`src/rtl/byte_packer_pkg.sv`:
```
// Shared definitions for the byte stream blocks: packer FSM encoding and default word width.
package byte_packer_pkg;

  localparam int unsigned NBYTES_DEFAULT = 4;

  typedef enum logic [0:0] {
    StAcc,
    StPend
  } pack_state_e;

endpackage

```
`src/rtl/byte_packer.sv`:
```
// Packs a byte stream little-endian into NBYTES-wide words with flush support and a
// single registered output slot; a flush blocked by a full slot waits in StPend.
module byte_packer
  import byte_packer_pkg::*;
#(
  parameter int unsigned NBYTES = NBYTES_DEFAULT
) (
  input  logic                clk,
  input  logic                reset,
  input  logic                i_valid_i,
  input  logic [7:0]          i_data_i,
  output logic                i_ready_o,
  input  logic                i_flush_i,
  output logic                e_valid_o,
  input  logic                e_ready_i,
  output logic [8*NBYTES-1:0] e_data_o,
  output logic [NBYTES-1:0]   e_keep_o
);

  localparam int unsigned CntW  = (NBYTES > 2) ? $clog2(NBYTES) : 1;
  localparam int unsigned DataW = 8 * NBYTES;
  localparam logic [CntW-1:0] CntLast = CntW'(NBYTES - 1);

  pack_state_e       state_q, state_d;
  logic [CntW-1:0]   cnt_q, cnt_d;
  logic [DataW-1:0]  acc_q, acc_d;
  logic              out_valid_q, out_valid_d;
  logic [DataW-1:0]  out_data_q, out_data_d;
  logic [NBYTES-1:0] out_keep_q, out_keep_d;

  logic              slot_free;
  logic              ready;
  logic              accept;
  logic [DataW-1:0]  acc_with;
  int unsigned       fill;
  logic [NBYTES-1:0] fill_mask;

  always_comb begin
    slot_free = !out_valid_q || e_ready_i;
    ready     = (state_q == StAcc) && ((cnt_q != CntLast) || slot_free);
    accept    = i_valid_i && ready;

    acc_with = acc_q;
    if (accept) begin
      acc_with[8*int'(cnt_q) +: 8] = i_data_i;
    end

    // Bytes held after this cycle's accept; in StPend accept is 0 so this is just cnt.
    fill = 32'(cnt_q) + 32'(accept);
    for (int unsigned k = 0; k < NBYTES; k++) begin
      fill_mask[k] = (k < fill);
    end
  end

  always_comb begin
    state_d     = state_q;
    cnt_d       = cnt_q;
    acc_d       = acc_q;
    out_valid_d = out_valid_q;
    out_data_d  = out_data_q;
    out_keep_d  = out_keep_q;

    if (out_valid_q && e_ready_i) begin
      out_valid_d = 1'b0;
    end

    unique case (state_q)
      StAcc: begin
        if ((accept && (cnt_q == CntLast)) || (i_flush_i && (fill != 0))) begin
          if (slot_free) begin
            out_valid_d = 1'b1;
            out_data_d  = acc_with;
            out_keep_d  = fill_mask;
            acc_d       = '0;
            cnt_d       = '0;
          end else begin
            // Only a flush can get here: a full word is never accepted into a busy slot.
            state_d = StPend;
            acc_d   = acc_with;
            cnt_d   = CntW'(fill);
          end
        end else if (accept) begin
          acc_d = acc_with;
          cnt_d = cnt_q + CntW'(1);
        end
      end
      StPend: begin
        if (slot_free) begin
          out_valid_d = 1'b1;
          out_data_d  = acc_q;
          out_keep_d  = fill_mask;
          acc_d       = '0;
          cnt_d       = '0;
          state_d     = StAcc;
        end
      end
      default: state_d = StAcc;
    endcase
  end

  always_ff @(posedge clk or posedge reset) begin
    if (reset) begin
      state_q     <= StAcc;
      cnt_q       <= '0;
      acc_q       <= '0;
      out_valid_q <= 1'b0;
      out_data_q  <= '0;
      out_keep_q  <= '0;
    end else begin
      state_q     <= state_d;
      cnt_q       <= cnt_d;
      acc_q       <= acc_d;
      out_valid_q <= out_valid_d;
      out_data_q  <= out_data_d;
      out_keep_q  <= out_keep_d;
    end
  end

  assign i_ready_o = ready;
  assign e_valid_o = out_valid_q;
  assign e_data_o  = out_data_q;
  assign e_keep_o  = out_keep_q;

endmodule
```
`config.mk`:
```
export PLATFORM = asap7
export DESIGN_NAME = byte_packer
export DESIGN_NICKNAME = d
export VERILOG_FILES = /design/src/rtl/byte_packer_pkg.sv /design/src/rtl/byte_packer.sv
export SDC_FILE = /design/constraint.sdc
export NUM_CORES = 1
export LEC_CHECK = 0
export BUFFER_PORTS_ARGS = -buffer_cell BUFx2_ASAP7_75t_R
export CAP_MARGIN = 10
export CORE_ASPECT_RATIO = 1.2
export CORE_MARGIN = 1
export CORE_UTILIZATION = 60
export CORNER = WC
export CTS_BUF_LIST = BUFx4_ASAP7_75t_R
export CTS_CLUSTER_DIAMETER = 30
export DETAILED_ROUTE_END_ITERATION = 16
export HOLD_SLACK_MARGIN = 6.0
export PLACE_DENSITY = 0.89
export SKIP_LAST_GASP = 1
export SYNTH_ARGS = -nofsm -noshare
export SYNTH_HDL_FRONTEND = slang
export SYNTH_SLANG_ARGS = --single-unit
export TNS_END_PERCENT = 30
```
`constraint.sdc`:
```
# times in ps, capacitances in fF
create_clock -name clk -period 720 [get_ports clk]
set_input_delay 72 -clock clk [delete_from_list [all_inputs] [get_ports clk]]
set_output_delay 72 -clock clk [all_outputs]
set_load 5 [all_outputs]
```
==> results of run 1 <==
## per-stage QoR
stage	area [um2]	cells	total power [uW]	utilization	worst slack, ps
after global routing	62.4	565	451	0.691	143
after CTS	62.4	565	436	0.691	171
after floorplan	59.4	469	362	-	275
after global placement	61.2	551	381	0.677	193
final	62.4	565	434	0.691	160
after detailed placement	61.2	551	386	0.677	178
## Yosys cell counts
| cell | n |
|---|---|
| DFFASRHQNx1 | 72 |
| INVx1 | 69 |
| AOI21x1 | 28 |
| AND4x1 | 27 |
| OR2x2 | 26 |
| BUFx3 | 25 |
| NAND2x1 | 25 |
| AO21x1 | 22 |
| AO32x1 | 17 |
| BUFx2 | 17 |
| OA21x2 | 16 |
| AND2x2 | 10 |
| AO22x2 | 8 |
| NOR2x2 | 8 |
| NOR2x1 | 6 |
| BUFx6f | 5 |
| OAI21x1 | 3 |
| AND3x1 | 2 |
| NAND2x2 | 2 |
| OR3x1 | 2 |
| AND2x4 | 1 |
| AND5x1 | 1 |
| AO221x1 | 1 |
| AO22x1 | 1 |
| BUFx12f | 1 |
| INVx2 | 1 |
| OA33x2 | 1 |
| TIEHIx1 | 1 |
## final timing paths
kind | endpoint | slack (ps) | depth (start not counted)
max | acc_q[20]$_DFFE_PP0P_ | 160 | 6
min | e_data_o[15]$_DFFE_PP0P_ | 28 | 2
max reg2reg | acc_q[20]$_DFFE_PP0P_ | 160 | 6
min reg2reg | e_data_o[17]$_DFFE_PP0P_ | 84 | 1
max in group asynchronous | acc_q[29]$_DFFE_PP0P_ | 504 | 3
min in group clk | acc_q[21]$_DFFE_PP0P_ | 29 | 2
## kinds of logic (layout without fill, tap and decap cells)
group                  Yosys count  count (layout)  share of synthesized area
buffers and inverters          118             138                      0.133
and+or+nand+nor                110             110                      0.190
AOI/OAI and AO/OA               97              97                      0.191
DFF                             72              72                      0.485
other                            1              72                   0.000777
## registers in the layout, summed over array words and instances (netlist names)
signal     count
cnt_q          2
acc_q         32
e_keep_o       4
e_valid_o      1
e_data_o      32
state_q        1
## per-layer routing
layer | up-vias | global-route usage
M7 | - | 0
M6 | 0 | 0
M5 | 0 | 0.0437
M4 | 42 | 0.0187
M3 | 235 | 0.196
M2 | 1973 | 0.183
M1 | 1386 | -
## layout make-up
cell class	count	area share
timing repair buffer	54	0.0635
clock buffer	9	0.0147
clock inverter	5	0.00560
tie	72	0.0504
sequential	72	0.437
tap	76	0.0355
multi-input combinational	207	0.343
inverter	70	0.0497
## critical path, cell delays in order (launching register included)
cell and delay [ps]:
DFFASRHQNx1 148, NAND2x1 61, AND2x2 42, OA33x2 43, BUFx3 102, OAI21x1 82
AO22x2 62
## where the power goes
| group | switching, uW | internal [uW] |
|---|---|---|
| Sequential | 24.2 | 134 |
| Clock | 31.1 | 19.5 |
| Combinational | 135 | 89.1 |
==> reports/metrics.cfg, run 1 <==
[placement]
place.gp.congestion=0.566
place_hpwl_um=689
port_buffers=50

[critical_path]
crit_type=reg -> reg
start_kind=flop
worstPathArrival_ps=644
r2r_start=cnt_q[0]$_DFFE_PP0P_
required_ps=805
crit_fanout=55
cp-startpoint=cnt_q[0]$_DFFE_PP0P_
cp-end-kind=flop

[yosys]
syn_avg_cell_area_um2=0.141
synth_cells=398
synth_top_area_share=0.485
seq_area_frac_synth=0.485
synth-seq-cells=72
yosysUniqueCellTypes=28
syn_area_um2=56.3
yosysWarnings=1
synth_area_leaders=DFFASRHQNx1 49%, AOI21x1 5.8%, INVx1 5.4%, AND4x1 4.9%, OR2x2 4.0%
synth_largest_area_cell=DFFASRHQNx1

[routing]
top_layer=M5
routed-via-count=3636
firstDrtPassIters=4
finalWirelength_um=967
drc=0
vias_per_cell=6.44
drt-m2-wl_um=310
wl_m3_um=516
m4WireLength_um=97
drt-initial-drc-count=107
detail_route.wl_per_cell_um=1.71
drtAntennaViolNets=0

[timing]
clock_skew_ps=5.75
setup_viol_count_final=0
hold_slack_ps=27.8
tightest_slew_ps=238
layout_min_cycle_time_ps=560
max_slew_margin=0.257
max_freq_mhz=1790
final_max_slew_viol_count=0
finalSetupTns_ps=0
hold_violations=0
rsz0062_at_grt=no
min_period_over_period=0.777

[layout]
layout-drive-gt1-share=0.292
layout_common_cells=72 x DFFASRHQNx1, 72 x TIEHIx1, 68 x INVx1, 52 x BUFx2, 28 x AOI21x1
ff_latch_area_um2=27.3
multiInputGateArea_um2=21.4
diodes=0
finalNetCount=499
area_delta_synth_final_pct=11.0
nFillCells=479

[run]
max-cap-violations=0

[clock_tree]
cts.sinks=72
clock_path_buffers=2
clkTransAtPathRegs_ps=34
cts_buffers=9
clk_latency_ps=92
root_buffer=BUFx4
holdBufCountCts=0
cts_tree=built
htree_levels=3
cts_resized=0
postCtsSetupBuffers=0

[die]
start_util=0.623
pin_count=51
die_y_um=12.6
rows=38
design.core.area_um2=90.3
die_w_um=10.8
die-area_um2=137

[grt]
grt_usage=0.0904
grt_max_degree=56
grt_pass1_wl_mm=1.61
first_global_vias=3455
grt-ovfl-total=0

[power]
power.leakage_uw=0.535
ir_worst_vdd_mv=2.45
power_density_nw_per_um2=6950

[run_status]
status=finished, final reports clean

[hold_path]
worst_hold_path_type=in -> async

No activity file was read; power rests on OpenSTA's default activity.
==> run 2, diff against run 1 <==
Settings changed: CORE_UTILIZATION 60 to 54, PLACE_DENSITY 0.89 to 0.85.
Clock period 720 ps to 480 ps, I/O delays scaled along.
==> reports/metrics.cfg, run 2 (synthesis results as in run 1) <==
[run_status]
status=finished, final reports clean

[critical_path]
required_ps=541
crit_type=reg -> reg
cp-end-kind=flop
start_kind=flop
slowest_delay_ps=131
slowest_stage=DFFASRHQNx1
worstPathArrival_ps=530
crit_fanout=17
crit_chain=OR2x2 -> OA21x2 -> OA33x2 -> BUFx3 -> OAI21x1 -> AO32x1

[timing]
rsz0062_at_grt=no
tightest_slew_ps=211
finalSetupTns_ps=0
min_period_over_period=0.977
max_slew_margin=0.340
hold_violations=0
setup_viol_count_final=0
max_freq_mhz=2130
layout_min_cycle_time_ps=469
clock_skew_ps=5.61
final_max_slew_viol_count=0

[placement]
placed_area_um2=62.8
port_buffers=50
place_hpwl_um=740
place.gp.congestion=0.557

[routing]
firstDrtPassIters=3
drtAntennaViolNets=0
drc=0
finalWirelength_um=981
vias_per_cell=6.30
drt-initial-drc-count=104
detail_route.wl_per_cell_um=1.64
routed-via-count=3764

[die]
pin_count=51
design.core.area_um2=103
die_w_um=11.3
rows=41
start_util=0.547
die_y_um=13.2
die-area_um2=149

[layout]
multiInputGateArea_um2=21.4
layout_common_cells=72 x DFFASRHQNx1, 72 x TIEHIx1, 69 x BUFx2, 68 x INVx1, 28 x AOI21x1
finalNetCount=523
nFillCells=535
ff_latch_area_um2=27.3
layout-drive-gt1-share=0.328
stdcell_area_um2=64.8
area_delta_synth_final_pct=15.2
diodes=0

[power]
ir_worst_vdd_mv=4.19
power.total_uw=665
power.leakage_uw=0.575
power_density_nw_per_um2=10300

[clock_tree]
cts_buffers=9
clk_latency_ps=91
postCtsSetupBuffers=0
cts.sinks=72
cts_tree=built
clock_path_buffers=2
htree_levels=3
root_buffer=BUFx4
clkTransAtPathRegs_ps=32

[grt]
grt_pass1_wl_mm=1.64
grt-ovfl-total=0
grt_max_degree=46
first_global_vias=3582
grt_usage=0.0850

[run]
max-cap-violations=0

[hold_path]
worst_hold_path_type=in -> reg

## run 2: cell count changes in the layout (fill, tap and decap cells not counted), sizes merged
cell,before,now
BUF,63,88
INV,75,76
## run 2: timing repair
action,4_1_cts,5_1_grt
hold endpoints to repair,5,14
hold buffers,1,8
gates resized for setup,0,0
## run 2: power breakdown
part	internal, uW	switching (uW)	total, uW
Sequential	201	33.4	235
Clock	31.7	45.4	77.2
Combinational	143	209	353
Total	377	288	665
## run 2: path summary, 6_finish.rpt
kind,startpoint,end,slack [ps],cells after the start
max,cnt_q[0]$_DFFE_PP0P_,acc_q[3]$_DFFE_PP0P_,11,6
min,e_ready_i,state_q$_DFF_PP0_,14,3
max in group asynchronous,reset,e_data_o[25]$_DFFE_PP0P_,319,4
min in group asynchronous,reset,e_data_o[16]$_DFFE_PP0P_,27,3
max reg2reg,cnt_q[0]$_DFFE_PP0P_,acc_q[3]$_DFFE_PP0P_,11,6
min reg2reg,e_data_o[14]$_DFFE_PP0P_,e_data_o[14]$_DFFE_PP0P_,84,1
## run 2: stage by stage
| stage | hold slack (ps) | instances | util | setup slack (ps) |
|---|---|---|---|---|
| final | 13.8 | 597 | 0.631 | 11.2 |
| after global routing | 8.82 | 597 | 0.631 | 3.54 |
| after CTS | 6.57 | 589 | 0.625 | 16.7 |
| after detailed placement | 85.0 | 572 | 0.611 | 21.5 |
| after global placement | 84.1 | 572 | 0.611 | 30.0 |
| after floorplan | 72.6 | 469 | - | 35.2 |
## run 2: area by class of cell
cell class                      count  area share
Clock inverter                      6     0.00540
Tap cell                           82      0.0369
Tie cell                           72      0.0486
Sequential cell                    72       0.421
Inverter                           70      0.0479
Multi-Input combinational cell    207       0.331
Clock buffer                       10      0.0157
Timing Repair Buffer               78      0.0938
## run 2: layer usage
metal	routed length [um]	up-vias	GRT usage
M3	513	270	0.174
M1	-	1436	-
M4	114	44	0.0262
M7	0	-	0
M2	318	2014	0.185
M6	0	0	0
M5	35	0	0.0327
## run 2: worst max-delay path, delay by kind of cell, from the launching register on
| family | cells | cell delay [ps] |
|---|---|---|
| AO/OA/AOI/OAI | 4 | 197 |
| flip-flops | 1 | 131 |
| buffers and inverters | 1 | 56 |
| AND/OR/NAND/NOR | 1 | 52 |
==> run 3, diff against run 2 <==
Settings changed: SETUP_SLACK_MARGIN set to 40.0.
==> reports/metrics.cfg, run 3 (synthesis results as in run 1) <==
[run_status]
status=finished, final reports clean

[critical_path]
start_kind=flop
regToRegEndpoint=acc_q[8]$_DFFE_PP0P_
slowest_stage=DFFASRHQNx1
r2r_cells=7
crit_chain=BUFx6f -> INVx4 -> OA21x2 -> AO221x2 -> BUFx6f -> OAI21x1 -> AO32x1
crit_fanout=12
worstPathArrival_ps=504
ff2ff_setup_slack_ps=37
crit_type=reg -> reg
required_ps=541
r2r_start=cnt_q[1]$_DFFE_PP0P_
cp-end-kind=flop
cp-startpoint=cnt_q[1]$_DFFE_PP0P_
slowest_delay_ps=106
critPathCapture=acc_q[8]$_DFFE_PP0P_
cpMostUsedCell=BUFx6f

[clock_tree]
cts.sinks=72
cts_buffers=9
clkTransAtPathRegs_ps=34
root_buffer=BUFx4
clk_latency_ps=92
clock_path_buffers=2
cts_tree=built
htree_levels=3

[layout]
ff_latch_area_um2=27.3
area_delta_synth_final_pct=20.6
multiInputGateArea_um2=21.7
stdcell_area_um2=67.8
final_common_cell=BUFx2
layout_common_cells=74 x BUFx2, 72 x DFFASRHQNx1, 72 x TIEHIx1, 67 x INVx1, 28 x AOI21x1
diodes=0
layout-drive-gt1-share=0.359
final_cells=617
finalNetCount=543
nFillCells=517

[placement]
placed_cells=571
port_buffers=50
preCtsSetupSlack_ps=22.1
placed_area_um2=62.8
place_hpwl_um=722
place.gp.congestion=0.561

[power]
p_seq_frac=0.329
pwr-share-clk=0.112
power.internal_uw=402
switching_share=0.431
ir_worst_vdd_mv=4.11
power_density_nw_per_um2=10400
p_switching_uw=305
power.leakage_uw=0.632
p_comb_frac=0.559

[grt]
grt-ovfl-total=0
grt_usage=0.0874
first_global_vias=3511
grt_max_degree=48
grt_pass1_wl_mm=1.68

[hold_path]
worst_hold_path_type=in -> reg

[routing]
routed-via-count=3907
m4WireLength_um=131
drt-initial-drc-count=78
finalWirelength_mm=1.08
drc=0
detail_route.wl_per_cell_um=1.75
firstDrtPassIters=4
drt-m2-wl_um=322
wl_m3_um=587
drtAntennaViolNets=0
vias_per_cell=6.33

[timing]
min_period_over_period=0.923
layout_min_cycle_time_ps=443
clock_skew_ps=6.62
hold_violations=0
max_freq_mhz=2260
setup_ws_ps=36.7
final_max_slew_viol_count=0
max_slew_margin=0.350
rsz0062_at_grt=yes
finalSetupTns_ps=0
setup_viol_count_final=0
tightest_slew_ps=208

[die]
die_w_um=11.3
start_util=0.547
die-area_um2=149
design.core.area_um2=103
rows=41
pin_count=51
die_y_um=13.2

[run]
max-cap-violations=0

==> run 3: worst min-delay path by stage <==
stage                              from                  endpoint  slack [ps]  cells after the start
4_1_cts                     i_data_i[6]     acc_q[14]$_DFFE_PP0P_           6                      2
5_1_grt                       i_flush_i         state_q$_DFF_PP0_          21                      3
3_5_place_dp   e_data_o[22]$_DFFE_PP0P_  e_data_o[22]$_DFFE_PP0P_          85                      1
6_report                      i_flush_i         state_q$_DFF_PP0_          25                      3
3_3_place_gp   e_data_o[17]$_DFFE_PP0P_  e_data_o[17]$_DFFE_PP0P_          84                      1
2_1_floorplan                 e_ready_i         state_q$_DFF_PP0_          73                      2
==> run 3: metal layers <==
layer / GRT usage / part of all wire
M2: 0.192 / 0.30
M3: 0.180 / 0.54
M4: 0.0185 / 0.12
M5: 0.0403 / 0.036
M6: 0 / 0
M7: 0 / 0
==> run 3: layout make-up <==
cell class / instances / share of cell area
clock buffers: 9 / 0.0135
clock inverters: 7 / 0.00709
inverters: 70 / 0.0464
multi-input cells: 208 / 0.320
flip-flops and latches: 72 / 0.402
well taps: 82 / 0.0352
tie cells: 72 / 0.0464
repair buffers: 97 / 0.129
==> run 3: per-stage QoR <==
step | utilization | power [uW] | hold slack, ps
2_1_floorplan | - | 544 | 72.6
3_3_place_gp | 0.611 | 585 | 84.0
3_5_place_dp | 0.611 | 590 | 84.7
4_1_cts | 0.635 | 679 | 6.03
5_1_grt | 0.660 | 734 | 21.1
6_report | 0.660 | 708 | 24.7
==> run 3: worst max-delay path, delay by kind of cell, from the launching register on <==
kind | cells | cell delay, ps
flops | 1 | 106
compound gates | 4 | 205
buf+inv | 3 | 99
==> run 3: what timing repair did <==
item	in CTS	in global routing
setup buffers	3	9
endpoints found under the hold margin	9	11
gates resized for setup	5	21
cloned	2	6
hold buffers	4	6
endpoints found under the setup margin	44	67
pin swaps	6	19
==> run 3: power groups by stage <==
stage | logic (uW) | clock network (uW) | registers [uW]
after CTS | 366 | 79.5 | 233
after global placement | 348 | 0 | 236
final | 395 | 79.5 | 233
after floorplan | 311 | 0 | 232
after detailed placement | 353 | 0 | 238
after global routing | 414 | 84.0 | 237
